<file path="config.mk">
export PLATFORM = ihp-sg13g2
export DESIGN_NAME = mem_port_arbiter
export DESIGN_NICKNAME = d
export VERILOG_FILES = /design/src/rtl/mem_port_arbiter.sv
export SDC_FILE = /design/constraint.sdc
export NUM_CORES = 1
export LEC_CHECK = 0
export BUFFER_PORTS_ARGS = -buffer_cell sg13g2_buf_2
export CAP_MARGIN = 20
export CORE_MARGIN = 20
export CORE_UTILIZATION = 45
export CTS_CLUSTER_DIAMETER = 150
export DETAILED_ROUTE_END_ITERATION = 10
export GPL_TIMING_DRIVEN = 0
export HOLD_SLACK_MARGIN = 0.08
export PLACE_DENSITY = 0.73
export SLEW_MARGIN = 40
export SYNTH_ARGS = -nofsm -noshare
export SYNTH_HDL_FRONTEND = slang
export SYNTH_SLANG_ARGS = --single-unit
</file>
<file path="constraint.sdc">
create_clock -name clk -period 1.7 [get_ports clk]
set_input_delay 0.085 -clock clk [delete_from_list [all_inputs] [get_ports clk]]
set_output_delay 0.085 -clock clk [all_outputs]
set_load 0.03 [all_outputs]
</file>
<file path="src/rtl/mem_port_arbiter.sv">
// Two-requester arbiter and sequencer for the shared data-memory port.
// A grant latches the winner's request; the transaction then runs a fixed
// ACCESS -> WAIT -> DONE sequence before the arbiter returns to IDLE.
module mem_port_arbiter #(
   parameter int unsigned ADDR_WIDTH = 12,
   parameter int unsigned DATA_WIDTH = 16
) (
   input  logic                  clk,
   input  logic                  reset,
   input  logic                  req0,
   input  logic                  req1,
   input  logic                  we0,
   input  logic                  we1,
   input  logic [ADDR_WIDTH-1:0] addr0,
   input  logic [ADDR_WIDTH-1:0] addr1,
   input  logic [DATA_WIDTH-1:0] wdata0,
   input  logic [DATA_WIDTH-1:0] wdata1,
   output logic                  ack0,
   output logic                  ack1,
   output logic [DATA_WIDTH-1:0] rdata0,
   output logic [DATA_WIDTH-1:0] rdata1,
   output logic [ADDR_WIDTH-1:0] mem_addr,
   output logic [DATA_WIDTH-1:0] mem_wdata,
   output logic                  mem_write,
   input  logic [DATA_WIDTH-1:0] mem_rdata,
   output logic                  busy,
   output logic                  owner
);

   typedef enum logic [1:0] {
      StIdle,
      StAccess,
      StWait,
      StDone
   } state_e;

   state_e                state_q, state_d;
   logic                  grant;
   logic                  winner;
   logic                  we_q;
   logic [ADDR_WIDTH-1:0] addr_q;
   logic [DATA_WIDTH-1:0] wdata_q;
   logic                  owner_q;
   logic                  last_q;
   logic [DATA_WIDTH-1:0] rdata0_q;
   logic [DATA_WIDTH-1:0] rdata1_q;

   // Next-state and arbitration: only IDLE looks at the requests.
   always_comb begin
      state_d = state_q;
      grant   = 1'b0;
      winner  = owner_q;
      unique case (state_q)
         StIdle: begin
            if (req0 || req1) begin
               grant   = 1'b1;
               // On a tie the requester that was not served last wins.
               winner  = (req0 && req1) ? ~last_q : req1;
               state_d = StAccess;
            end
         end
         StAccess: state_d = StWait;
         StWait:   state_d = StDone;
         StDone:   state_d = StIdle;
         default:  state_d = StIdle;
      endcase
   end

   // State register; reset aborts any transaction in flight.
   always_ff @(posedge clk) begin
      if (reset) begin
         state_q <= StIdle;
      end else begin
         state_q <= state_d;
      end
   end

   // Latch the winning request at grant; these also drive the memory port.
   always_ff @(posedge clk) begin
      if (reset) begin
         we_q    <= 1'b0;
         addr_q  <= '0;
         wdata_q <= '0;
         owner_q <= 1'b0;
         last_q  <= 1'b1;
      end else if (grant) begin
         we_q    <= winner ? we1 : we0;
         addr_q  <= winner ? addr1 : addr0;
         wdata_q <= winner ? wdata1 : wdata0;
         owner_q <= winner;
         last_q  <= winner;
      end
   end

   // Capture read data at the edge closing WAIT, for the owning requester.
   always_ff @(posedge clk) begin
      if (reset) begin
         rdata0_q <= '0;
         rdata1_q <= '0;
      end else if (state_q == StWait && !we_q) begin
         if (owner_q) begin
            rdata1_q <= mem_rdata;
         end else begin
            rdata0_q <= mem_rdata;
         end
      end
   end

   // Output decode from the registered state.
   always_comb begin
      mem_addr  = addr_q;
      mem_wdata = wdata_q;
      mem_write = (state_q == StAccess) && we_q;
      busy      = (state_q != StIdle);
      owner     = owner_q;
      ack0      = (state_q == StDone) && !owner_q;
      ack1      = (state_q == StDone) && owner_q;
      rdata0    = rdata0_q;
      rdata1    = rdata1_q;
   end

endmodule

</file>
After elaboration in Yosys (flattened, before gate mapping)
Index checks and enable logic that the tools add are counted.
{ "word_totals": {"register_bits": 65, "inputBits": 78, "elab_cells": 36} }
{ "classes": {"n_eq_ne": 4, "n_mux": 10, "bitwise_logic": 2, "reduce_logical": 12} }
{ "op_table": {"columns": ["cell", "count"], "rows": [
  ["2-to-1 mux 16 bit", 1],
  ["2-to-1 mux 12 bit", 1],
  ["one-hot mux 2 bit (4 select lines)", 1],
  ["2-to-1 mux 1 bit", 6],
  ["logical AND 1 bit", 5],
  ["equality test 2 bit (second input constant)", 2],
  ["AND reduction 2 bit", 2],
  ["equality test 2 x 1 -> 1 bit (second input constant)", 1],
  ["zero test 1 bit", 2],
  ["zero test 2 bit", 1],
  ["2-to-1 mux 2 bit", 1],
  ["inequality test 2 bit (second input constant)", 1],
  ["NOT 1 bit", 2],
  ["nonzero test 2 bit", 1],
  ["logical OR 1 bit", 1]
]} }

Logic depth before layout (Yosys ltp)
Gate-level depths: netlist of run 1.
{ "depth": {"ltp_word": 5, "mapped_depth": 6, "mapped_depth_nobuf": 4} }

Worst setup path after synthesis of run 1
Ideal clock, no wire load.
{ "synth_timing": {"path_type": "register to register", "start": "register owner_q (netlist: owner)", "end": "register rdata0_q[10] (netlist: rdata0[10])", "setup_time_ns": 0.122, "t_arrival_ns": 0.851, "required_ns": 1.578, "slack_ns": 0.727, "stages_incl_launch_ff": 4, "cell_sequence": "dfrbpq_1 nor3_2 buf_8 mux2_1"} }
{ "synth_between": {"elab_chain_len": 2} }
{ "synth_rtl": {"columns": ["item", "line_no", "text"], "rows": [
  ["from (decl)", "43", "logic owner_q;"],
  ["from (signal assigned)", "90", "owner_q <= winner;"],
  ["NOT 1 bit (no source line)", null, null],
  ["AND reduction 2 bit (no source line)", null, null],
  ["to (signal assigned)", "104", "rdata0_q <= mem_rdata;"],
  ["to (decl)", "45", "logic [DATA_WIDTH-1:0] rdata0_q;"]
]} }
Every way passes these cells.
A chain may end at the register's enable or synchronous reset.

Worst setup path in the final report of run 1
{ "layout_timing": {"start": "register state_q[1]", "end": "register wdata_q[0] (netlist: mem_wdata[0])"} }
{ "layout_between": {"elab_chain_len": 3, "word_cells_on_any_way": 4, "cone_classes": "3 x mux; 1 x reduce/logical"} }
{ "layout_rtl": {"columns": ["item", "line_no", "text"], "rows": [
  ["from (decl)", "37", "state_e state_q, state_d;"],
  ["from (signal assigned)", "72", "state_q <= StIdle;"],
  ["from (signal assigned)", "74", "state_q <= state_d;"],
  ["zero test 2 bit (*)", "53", "unique case (state_q)"],
  ["2-to-1 mux 1 bit", "53", null],
  ["2-to-1 mux 16 bit", "89", "wdata_q <= winner ? wdata1 : wdata0;"],
  ["to (signal assigned)", "89", null],
  ["to (decl)", "42", "logic [DATA_WIDTH-1:0] wdata_q;"]
]} }
Every way passes the cells marked *; elsewhere a longest branch is shown, timed or not.

==> results of run 1 <==
cells by family (layout without fill, tap and decap cells):
kind of cell / after synthesis / count (layout) / share of synthesized area
simple gates: 94 / 94 / 0.137
compound gates: 92 / 92 / 0.183
buf+inv: 71 / 325 / 0.0798
flops: 65 / 65 / 0.506
mux: 32 / 32 / 0.0939
other cells: 1 / 65 / 0.00115
cell type report:
| class | instances | area, sq um | area share |
|---|---|---|---|
| inverters | 34 | 187 | 0.0196 |
| tie cells | 65 | 472 | 0.0495 |
| clock inverters | 15 | 81.6 | 0.00857 |
| flip-flops and latches | 65 | 3180 | 0.334 |
| repair buffers | 222 | 2290 | 0.241 |
| multi-input cells | 218 | 2600 | 0.273 |
| clock buffers | 17 | 392 | 0.0411 |
| plain buffers | 37 | 316 | 0.0331 |
power breakdown:
group	switching, W	internal [W]	total [W]
clock network	0.000473	0.000735	0.00121
registers	0.0000379	0.00220	0.00224
logic	0.000379	0.000305	0.000685
total	0.000890	0.00324	0.00413
path summary, 6_finish.rpt:
path,cells past startpoint,startpoint,end
max,7,state_q[1]$_SDFFE_PP0P_,mem_wdata[0]$_SDFFE_PP0P_
min reg2reg,2,mem_wdata[9]$_SDFFE_PP0P_,mem_wdata[9]$_SDFFE_PP0P_
min,4,wdata1[9],mem_wdata[9]$_SDFFE_PP0P_
max reg2reg,7,state_q[1]$_SDFFE_PP0P_,mem_wdata[0]$_SDFFE_PP0P_
layer usage:
layer / global-route usage / wire [microns] / vias up
Metal5: 0 / 11 / -
Metal4: 0.00278 / 955 / 2
Metal3: 0.141 / 7640 / 155
Metal2: 0.259 / 9400 / 1697
Metal1: - / - / 1877
stage by stage:
stage | util | setup slack (ps) | std cells
3_5_place_dp | 0.619 | 331 | 594
6_report | 0.711 | 297 | 673
5_1_grt | 0.711 | 177 | 673
4_1_cts | 0.711 | 290 | 673
2_1_floorplan | - | 727 | 419
3_3_place_gp | 0.600 | 579 | 559
cell usage in the layout, fill, tap and decap left out, types with 30 or more instances in the layout:
| cell type | instances |
|---|---|
| and2_1 | 30 |
| o21ai_1 | 31 |
| inv_1 | 48 |
| buf_2 | 149 |
| buf_1 | 60 |
| dfrbpq_1 | 65 |
| a221oi_1 | 58 |
| nor2b_1 | 49 |
| tiehi | 65 |
| dlygate4sd3_1 | 47 |
registers in the layout, summed over array words and instances, names as in the netlist:
signal / count
mem_wdata: 16
state_q: 2
rdata0: 16
last_q: 1
owner: 1
rdata1: 16
mem_addr: 12
we_q: 1
worst min-delay path, cell delays in order:
cell      delay, ps
buf_2            60
and2_1           70
a221oi_1        100
a221oi_1         80
==> impl_metrics.env, run 1 <==
export IMPL_grt_start_max_net_pins=17
export IMPL_place_congestion=0.543
export IMPL_core_sq_um=13400
export IMPL_nNetsFinal=738
export IMPL_skew_ps=3.79
export IMPL_setup_tns_ps=0
export IMPL_maxSlewViolCount=0
export IMPL_cts_resized=0
export IMPL_yosysWarnings=1
export IMPL_rows=30
export IMPL_syn_area_sq_um=6300
export IMPL_vias_per_cell=5.54
export IMPL_grt_overflow_total=0
export IMPL_antenna_found_initial=0
export IMPL_power_w=0.00413
export IMPL_cp_max_fo=8
export IMPL_clk_pin_slew_ps=40
export IMPL_synth_top_area_cell="dfrbpq_1"
export IMPL_worst_path_dominant_cell_family="buffers and inverters"
export IMPL_cts_inserted_buffers=17
export IMPL_die_y_microns=158
export IMPL_synth_ff_type="dfrbpq_1"
export IMPL_cts_post_setup_buffers_inserted=0
export IMPL_grt_pass1_wl_mm=26.7
export IMPL_synth_area_leaders="dfrbpq_1 51%, a221oi_1 13%, mux2_1 7.5%"
export IMPL_required_ps=1880
export IMPL_crit_chain="nor2_1 -> nand2b_1 -> buf_4 -> buf_1 -> buf_4 -> buf_1 -> a221oi_1"
export IMPL_dpl_cell_area_sq_um=8280
export IMPL_r2r_setup_slack_ps=300
export IMPL_route_detailed_drc=0
export IMPL_die_x_microns=158
export IMPL_status="finished, violations left"
export IMPL_fin_crit_sh=0.826
export IMPL_cts_root_buf="buf_4"
export IMPL_maxCapViolations=0
export IMPL_io_buffers=140
export IMPL_fmax_mhz=713
export IMPL_finalSetupViolCount=0
export IMPL_layout_drive_gt1_share=0.264
export IMPL_fillCellCount=639
export IMPL_rsz0062_at_grt="false"
export IMPL_num_vias=3731
export IMPL_hold_violations=0
export IMPL_arrival_ps=1590
export IMPL_crit_path_end_kind="register"
export IMPL_critPathMaxStageDelay_ps=230
export IMPL_drv_fanout=1
export IMPL_seq_area_frac_synth=0.506
export IMPL_routedWlPerCell_microns=26.8
export IMPL_final_design_area_no_fill_sq_um=9530
export IMPL_clk_latency_ps=330
export IMPL_cp_start_kind="register"
export IMPL_synth_cells=355
export IMPL_hold_buffers=47
export IMPL_dr_pass1_iters=4
export IMPL_dieArea_sq_um=25100
export IMPL_path_buf_inv=4
export IMPL_cp_slowest_cell="dfrbpq_1"
export IMPL_leakagePower_nw=312
export IMPL_h_tree_depth=4
export IMPL_hold_class="in -> reg"
export IMPL_ys_ff_latch=65
export IMPL_synth_top_area_frac=0.506
export IMPL_vdd_ir_drop_worst_mv=8.84
export IMPL_yosysMostFrequentCell="dfrbpq_1"
export IMPL_cts_buffer_depth=2
export IMPL_powerDensity_nw_per_um2=434
export IMPL_areaGrowthSynthToFinish_pct=51.3
export IMPL_pin_count=143
export IMPL_clock_sinks=65
export IMPL_crit_type="reg -> reg"
export IMPL_slew_headroom=0.859
export IMPL_syn_area_per_cell_sq_um=17.7
export IMPL_synth_cell_types=24
export IMPL_hpwlAfterDp_mm=13.7
export IMPL_fin_crit_ps=1400
export IMPL_grt_pass1_vias=3812
export IMPL_routed_wl_mm=18.0
export IMPL_cts_tree="built"
export IMPL_dr_first_iter_drc_count=233
export IMPL_tap_cell_count=0
export IMPL_holdWs_ps=95.5
export IMPL_antennaDiodeCount=0
export IMPL_violations="max-fanout violations"
export IMPL_synth_commonest_cells="65 x dfrbpq_1, 58 x a221oi_1, 49 x nor2b_1"
export IMPL_ant_nets=0
export IMPL_max_slew_worst_pin_slew_ps=352
export IMPL_track_usage=0.0972
export IMPL_start_util=0.470
Note: power is estimated with default switching activity, not from simulation.
==> inputs of run 2 (changes only) <==
--- a/config.mk
+++ b/config.mk
@@ -5,6 +5,7 @@
 export SDC_FILE = /design/constraint.sdc
 export NUM_CORES = 1
 export LEC_CHECK = 0
+export ABC_AREA = 1
 export BUFFER_PORTS_ARGS = -buffer_cell sg13g2_buf_2
 export CAP_MARGIN = 20
 export CORE_MARGIN = 20
@@ -13,7 +14,7 @@
 export DETAILED_ROUTE_END_ITERATION = 10
 export GPL_TIMING_DRIVEN = 0
 export HOLD_SLACK_MARGIN = 0.08
-export PLACE_DENSITY = 0.73
+export PLACE_DENSITY = 0.74
 export SLEW_MARGIN = 40
 export SYNTH_ARGS = -nofsm -noshare
 export SYNTH_HDL_FRONTEND = slang
==> constraint.sdc (replaced) <==
create_clock -name clk -period 1.45 [get_ports clk]
set_input_delay 0.0725 -clock clk [delete_from_list [all_inputs] [get_ports clk]]
set_output_delay 0.0725 -clock clk [all_outputs]
set_load 0.03 [all_outputs]
==> impl_metrics.env, run 2 <==
export IMPL_nNetsFinal=794
export IMPL_powerDensity_nw_per_um2=524
export IMPL_dieArea_sq_um=23500
export IMPL_track_usage=0.105
export IMPL_finalSetupViolCount=0
export IMPL_synth_cell_types=18
export IMPL_rsz0062_at_grt="false"
export IMPL_syn_area_per_cell_sq_um=14.9
export IMPL_fin_crit_ps=1280
export IMPL_seq_area_frac_synth=0.551
export IMPL_core_sq_um=12400
export IMPL_grt_overflow_total=0
export IMPL_clock_sinks=65
export IMPL_routed_wl_mm=18.0
export IMPL_io_buffers=142
export IMPL_grt_pass1_vias=3818
export IMPL_syn_area_sq_um=5780
export IMPL_leakagePower_nw=263
export IMPL_slew_headroom=0.912
export IMPL_route_detailed_drc=0
export IMPL_crit_type="reg -> reg"
export IMPL_hold_violations=0
export IMPL_yosysWarnings=1
export IMPL_worstRegToRegCells=11
export IMPL_synth_cells=388
export IMPL_ant_nets=0
export IMPL_hpwlAfterDp_mm=12.3
export IMPL_hp_start="reset"
export IMPL_setup_tns_ps=0
export IMPL_vias_per_cell=5.02
export IMPL_dr_pass1_iters=4
export IMPL_worstReg2RegStart="state_q[0]$_SDFFE_PP0P_"
export IMPL_synth_area_leaders="dfrbpq_1 55%, a21oi_1 9.7%, o21ai_1 9.6%"
export IMPL_ys_ff_latch=65
export IMPL_dr_first_iter_drc_count=202
export IMPL_dr_wl_metal4_microns=925
export IMPL_num_vias=3658
export IMPL_yosysMostFrequentCell="inv_1"
export IMPL_clk_latency_ps=330
export IMPL_hold_class="in -> reg"
export IMPL_crit_path_start="state_q[0]$_SDFFE_PP0P_"
export IMPL_instances_no_fill=729
export IMPL_placed_cells=619
export IMPL_crit_path_end_kind="register"
export IMPL_areaGrowthSynthToFinish_pct=63.8
export IMPL_pin_count=143
export IMPL_tap_cell_count=0
export IMPL_layout_drive_gt1_share=0.248
export IMPL_die_y_microns=153
export IMPL_route_layer_metal2_wl_mm=9.83
export IMPL_wl_metal3_mm=7.25
export IMPL_place_congestion=0.583
export IMPL_antenna_found_initial=0
export IMPL_grt_pass1_wl_mm=27.2
export IMPL_synth_top_area_cell="dfrbpq_1"
export IMPL_arrival_ps=1490
export IMPL_layout_common_cells="156 x buf_2, 82 x inv_1, 78 x dlygate4sd3_1, 65 x dfrbpq_1, 65 x tiehi"
export IMPL_cp_max_fo=8
export IMPL_cts_buffer_depth=2
export IMPL_layout_commonest_cell="buf_2"
export IMPL_start_util=0.467
export IMPL_drv_fanout=1
export IMPL_fmax_mhz=780
export IMPL_cp_start_kind="register"
export IMPL_fin_crit_sh=0.884
export IMPL_synth_top_area_frac=0.551
export IMPL_violations="max-fanout violations"
export IMPL_maxSlewViolCount=0
export IMPL_cts_tree="built"
export IMPL_rows=29
export IMPL_synth_commonest_cells="67 x inv_1, 65 x dfrbpq_1, 64 x nand2_1"
export IMPL_die_x_microns=153
export IMPL_max_slew_worst_pin_slew_ps=220
export IMPL_maxCapViolations=0
export IMPL_hold_depth=3
export IMPL_cts_root_buf="buf_4"
export IMPL_skew_ps=3.60
export IMPL_h_tree_depth=4
export IMPL_vdd_ir_drop_worst_mv=8.51
export IMPL_clk_pin_slew_ps=30
export IMPL_cts_post_setup_buffers_inserted=0
export IMPL_synth_ff_type="dfrbpq_1"
export IMPL_grt_start_max_net_pins=17
export IMPL_status="finished, violations left"
export IMPL_routedWlPerCell_microns=24.7
export IMPL_antennaDiodeCount=0
export IMPL_required_ps=1660
export IMPL_cts_inserted_buffers=17
==> run 2: logic make-up (layout without fill, tap and decap cells) <==
kind of cell,count (synthesis),after routing,share of synthesized area
AOI/OAI and AO/OA,123,123,0.193
buffers and inverters,93,370,0.105
DFF,65,65,0.551
other,1,65,0.00126
and+or+nand+nor,106,106,0.149
==> run 2: power by group <==
group | switching (W) | total (W) | internal, W
Sequential | 0.0000545 | 0.00267 | 0.00262
Combinational | 0.000484 | 0.000869 | 0.000385
Clock | 0.000559 | 0.00142 | 0.000861
==> run 2: cell type report <==
class,count,area [sq um]
Sequential cell,65,3180
Buffer,25,234
Fill cell,546,2900
Timing Repair Buffer,245,2750
Tie cell,65,472
Clock inverter,15,81.6
Inverter,68,372
Clock buffer,17,392
Multi-Input combinational cell,229,1980
==> run 2: final timing paths <==
kind                                    to  slack [ps]
hold reg to reg    rdata1[15]$_SDFFE_PP0P_         290
setup reg to reg  mem_addr[3]$_SDFFE_PP0P_         170
hold / removal          owner$_SDFFE_PP0P_         260
setup / recovery  mem_addr[3]$_SDFFE_PP0P_         170
==> run 2: metal layers <==
layer,vias to the layer above,track usage,part of all wire
Metal1,1876,-,-
Metal2,1648,0.284,0.55
Metal3,129,0.146,0.40
Metal4,5,0.00660,0.051
Metal5,-,0,0.0011
==> run 2: per-stage QoR <==
step	area (sq um)	hold WS, ps	setup WS [ps]	total power [W]	utilization
after floorplan	6240	125	566	0.00310	-
after global placement	7530	202	452	0.00336	0.609
after detailed placement	7710	210	12.4	0.00341	0.623
after CTS	9460	255	9.36	0.00495	0.765
after global routing	9460	260	48.4	0.00513	0.765
final	9460	262	168	0.00496	0.765
==> run 2: what timing repair did <==
item,CTS,global route
setup endpoints to repair,0,8
hold buffers,78,0
resized for setup,0,3
endpoints found under the hold margin,63,0
==> run 2: worst max-delay path, stage by stage (launching register included) <==
cell and delay, ps:
dfrbpq_1 220, nor2_2 100, nand3_1 80, buf_2 110
nand2_2 50, buf_8 70, buf_2 130, buf_8 100
buf_2 110, nand2_1 70, nand2_1 50, a21oi_1 60
==> inputs of run 3 (changes only) <==
--- a/config.mk
+++ b/config.mk
@@ -12,7 +12,6 @@
 export CORE_UTILIZATION = 45
 export CTS_CLUSTER_DIAMETER = 150
 export DETAILED_ROUTE_END_ITERATION = 10
-export GPL_TIMING_DRIVEN = 0
 export HOLD_SLACK_MARGIN = 0.08
 export PLACE_DENSITY = 0.74
 export SLEW_MARGIN = 40
==> impl_metrics.env, run 3 (synthesis gave the netlist of run 2 again) <==
export IMPL_setup_tns_ps=0
export IMPL_status="finished, violations left"
export IMPL_routed_wl_mm=16.2
export IMPL_areaGrowthSynthToFinish_pct=62.2
export IMPL_grt_pass1_vias=3571
export IMPL_fmax_mhz=743
export IMPL_layout_drive_gt1_share=0.233
export IMPL_nNetsFinal=786
export IMPL_crit_path_end_kind="register"
export IMPL_cts_root_buf="buf_4"
export IMPL_violations="max-fanout violations"
export IMPL_slew_headroom=0.915
export IMPL_fin_crit_sh=0.928
export IMPL_grt_overflow_total=0
export IMPL_hpwlAfterDp_mm=11.4
export IMPL_rsz0062_at_grt="false"
export IMPL_power_w=0.00491
export IMPL_tap_cell_count=0
export IMPL_layout_commonest_cell="buf_2"
export IMPL_power_frac_seq=0.545
export IMPL_hold_class="in -> reg"
export IMPL_p_sw_w=0.00106
export IMPL_clk_pin_slew_ps=30
export IMPL_max_slew_worst_pin_slew_ps=214
export IMPL_track_usage=0.0955
export IMPL_route_detailed_drc=0
export IMPL_vias_per_cell=4.90
export IMPL_antenna_found_initial=0
export IMPL_routedWlPerCell_microns=22.5
export IMPL_dr_first_iter_drc_count=212
export IMPL_die_y_microns=153
export IMPL_powerDensity_nw_per_um2=524
export IMPL_cts_tree="built"
export IMPL_ant_nets=0
export IMPL_dr_pass1_iters=4
export IMPL_vdd_ir_drop_worst_mv=8.73
export IMPL_finalSetupViolCount=0
export IMPL_grt_start_max_net_pins=17
export IMPL_drv_fanout=1
export IMPL_power_frac_comb=0.169
export IMPL_power_frac_clock=0.286
export IMPL_maxSlewViolCount=0
export IMPL_die_x_microns=153
export IMPL_internal_power_w=0.00385
export IMPL_instances_no_fill=721
export IMPL_rows=29
export IMPL_fin_util=0.757
export IMPL_arrival_ps=1560
export IMPL_place_congestion=0.585
export IMPL_dieArea_sq_um=23500
export IMPL_pin_count=143
export IMPL_swShare=0.216
export IMPL_num_vias=3534
export IMPL_cts_buffer_depth=2
export IMPL_io_buffers=142
export IMPL_required_ps=1670
export IMPL_core_sq_um=12400
export IMPL_skew_ps=2.49
export IMPL_layout_common_cells="144 x buf_2, 82 x inv_1, 79 x dlygate4sd3_1, 65 x dfrbpq_1, 65 x tiehi"
export IMPL_grt_pass1_wl_mm=24.9
export IMPL_hold_violations=0
export IMPL_clock_sinks=65
export IMPL_cp_start_kind="register"
export IMPL_maxCapViolations=0
export IMPL_fillCellCount=527
export IMPL_h_tree_depth=4
export IMPL_placed_cells=608
export IMPL_clk_latency_ps=330
export IMPL_fin_crit_ps=1350
export IMPL_crit_type="reg -> reg"
export IMPL_cp_max_fo=8
export IMPL_start_util=0.467
export IMPL_cts_inserted_buffers=17
export IMPL_leakagePower_nw=272
export IMPL_antennaDiodeCount=0
## run 3: power by group through the flow
stage	clock network (W)	registers, W	logic [W]
floorplan	0	0.00282	0.000283
global placement	0	0.00269	0.000652
detailed placement	0	0.00270	0.000667
CTS	0.00142	0.00268	0.000811
global route	0.00151	0.00269	0.000901
finish	0.00141	0.00268	0.000827
## run 3: routing by layer
metal / track usage / wire length (microns)
Metal5: 0 / 2
Metal2: 0.256 / 9050
Metal4: 0.00291 / 474
Metal3: 0.138 / 6660
## run 3: critical path: stages (launching register included)
cell and delay, ps:
dfrbpq_1 220, nor2_2 100, nand2_2 90, inv_2 90
buf_1 170, o21ai_1 80, a21oi_1 90, dlygate4sd3_1 390
## run 3: through the flow
| stage | setup slack [ps] | cell area, sq um | hold slack, ps |
|---|---|---|---|
| 2_1_floorplan | 566 | 6240 | 125 |
| 3_3_place_gp | 339 | 7580 | 213 |
| 3_5_place_dp | 232 | 7580 | 212 |
| 4_1_cts | 30.4 | 9340 | 255 |
| 5_1_grt | 13.9 | 9370 | 249 |
| 6_report | 105 | 9370 | 265 |
## run 3: timing repair
action                                  4_1_cts  5_1_grt
gates resized for setup                       0        1
setup buffers                                 0        2
hold buffers                                 79        0
hold endpoints to repair                     64        0
endpoints found under the setup margin        0        5
## run 3: cell type report
type                    instances  area, sq um  share of cell area
clock buffers                  17          392              0.0418
clock inverters                15         81.6             0.00872
inverters                      68          372              0.0397
multi-input cells             229         1980               0.211
flip-flops and latches         65         3180               0.340
tie cells                      65          472              0.0504
repair buffers                262         2890               0.308
## run 3: path summary, 6_finish.rpt
path	start	end	slack (ps)	depth (start not counted)
setup / recovery	state_q[0]$_SDFFE_PP0P_	mem_wdata[10]$_SDFFE_PP0P_	100	7
hold reg to reg	rdata0[6]$_SDFFE_PP0P_	rdata0[6]$_SDFFE_PP0P_	290	2
hold / removal	reset	state_q[0]$_SDFFE_PP0P_	260	3
setup reg to reg	state_q[0]$_SDFFE_PP0P_	mem_wdata[10]$_SDFFE_PP0P_	100	7
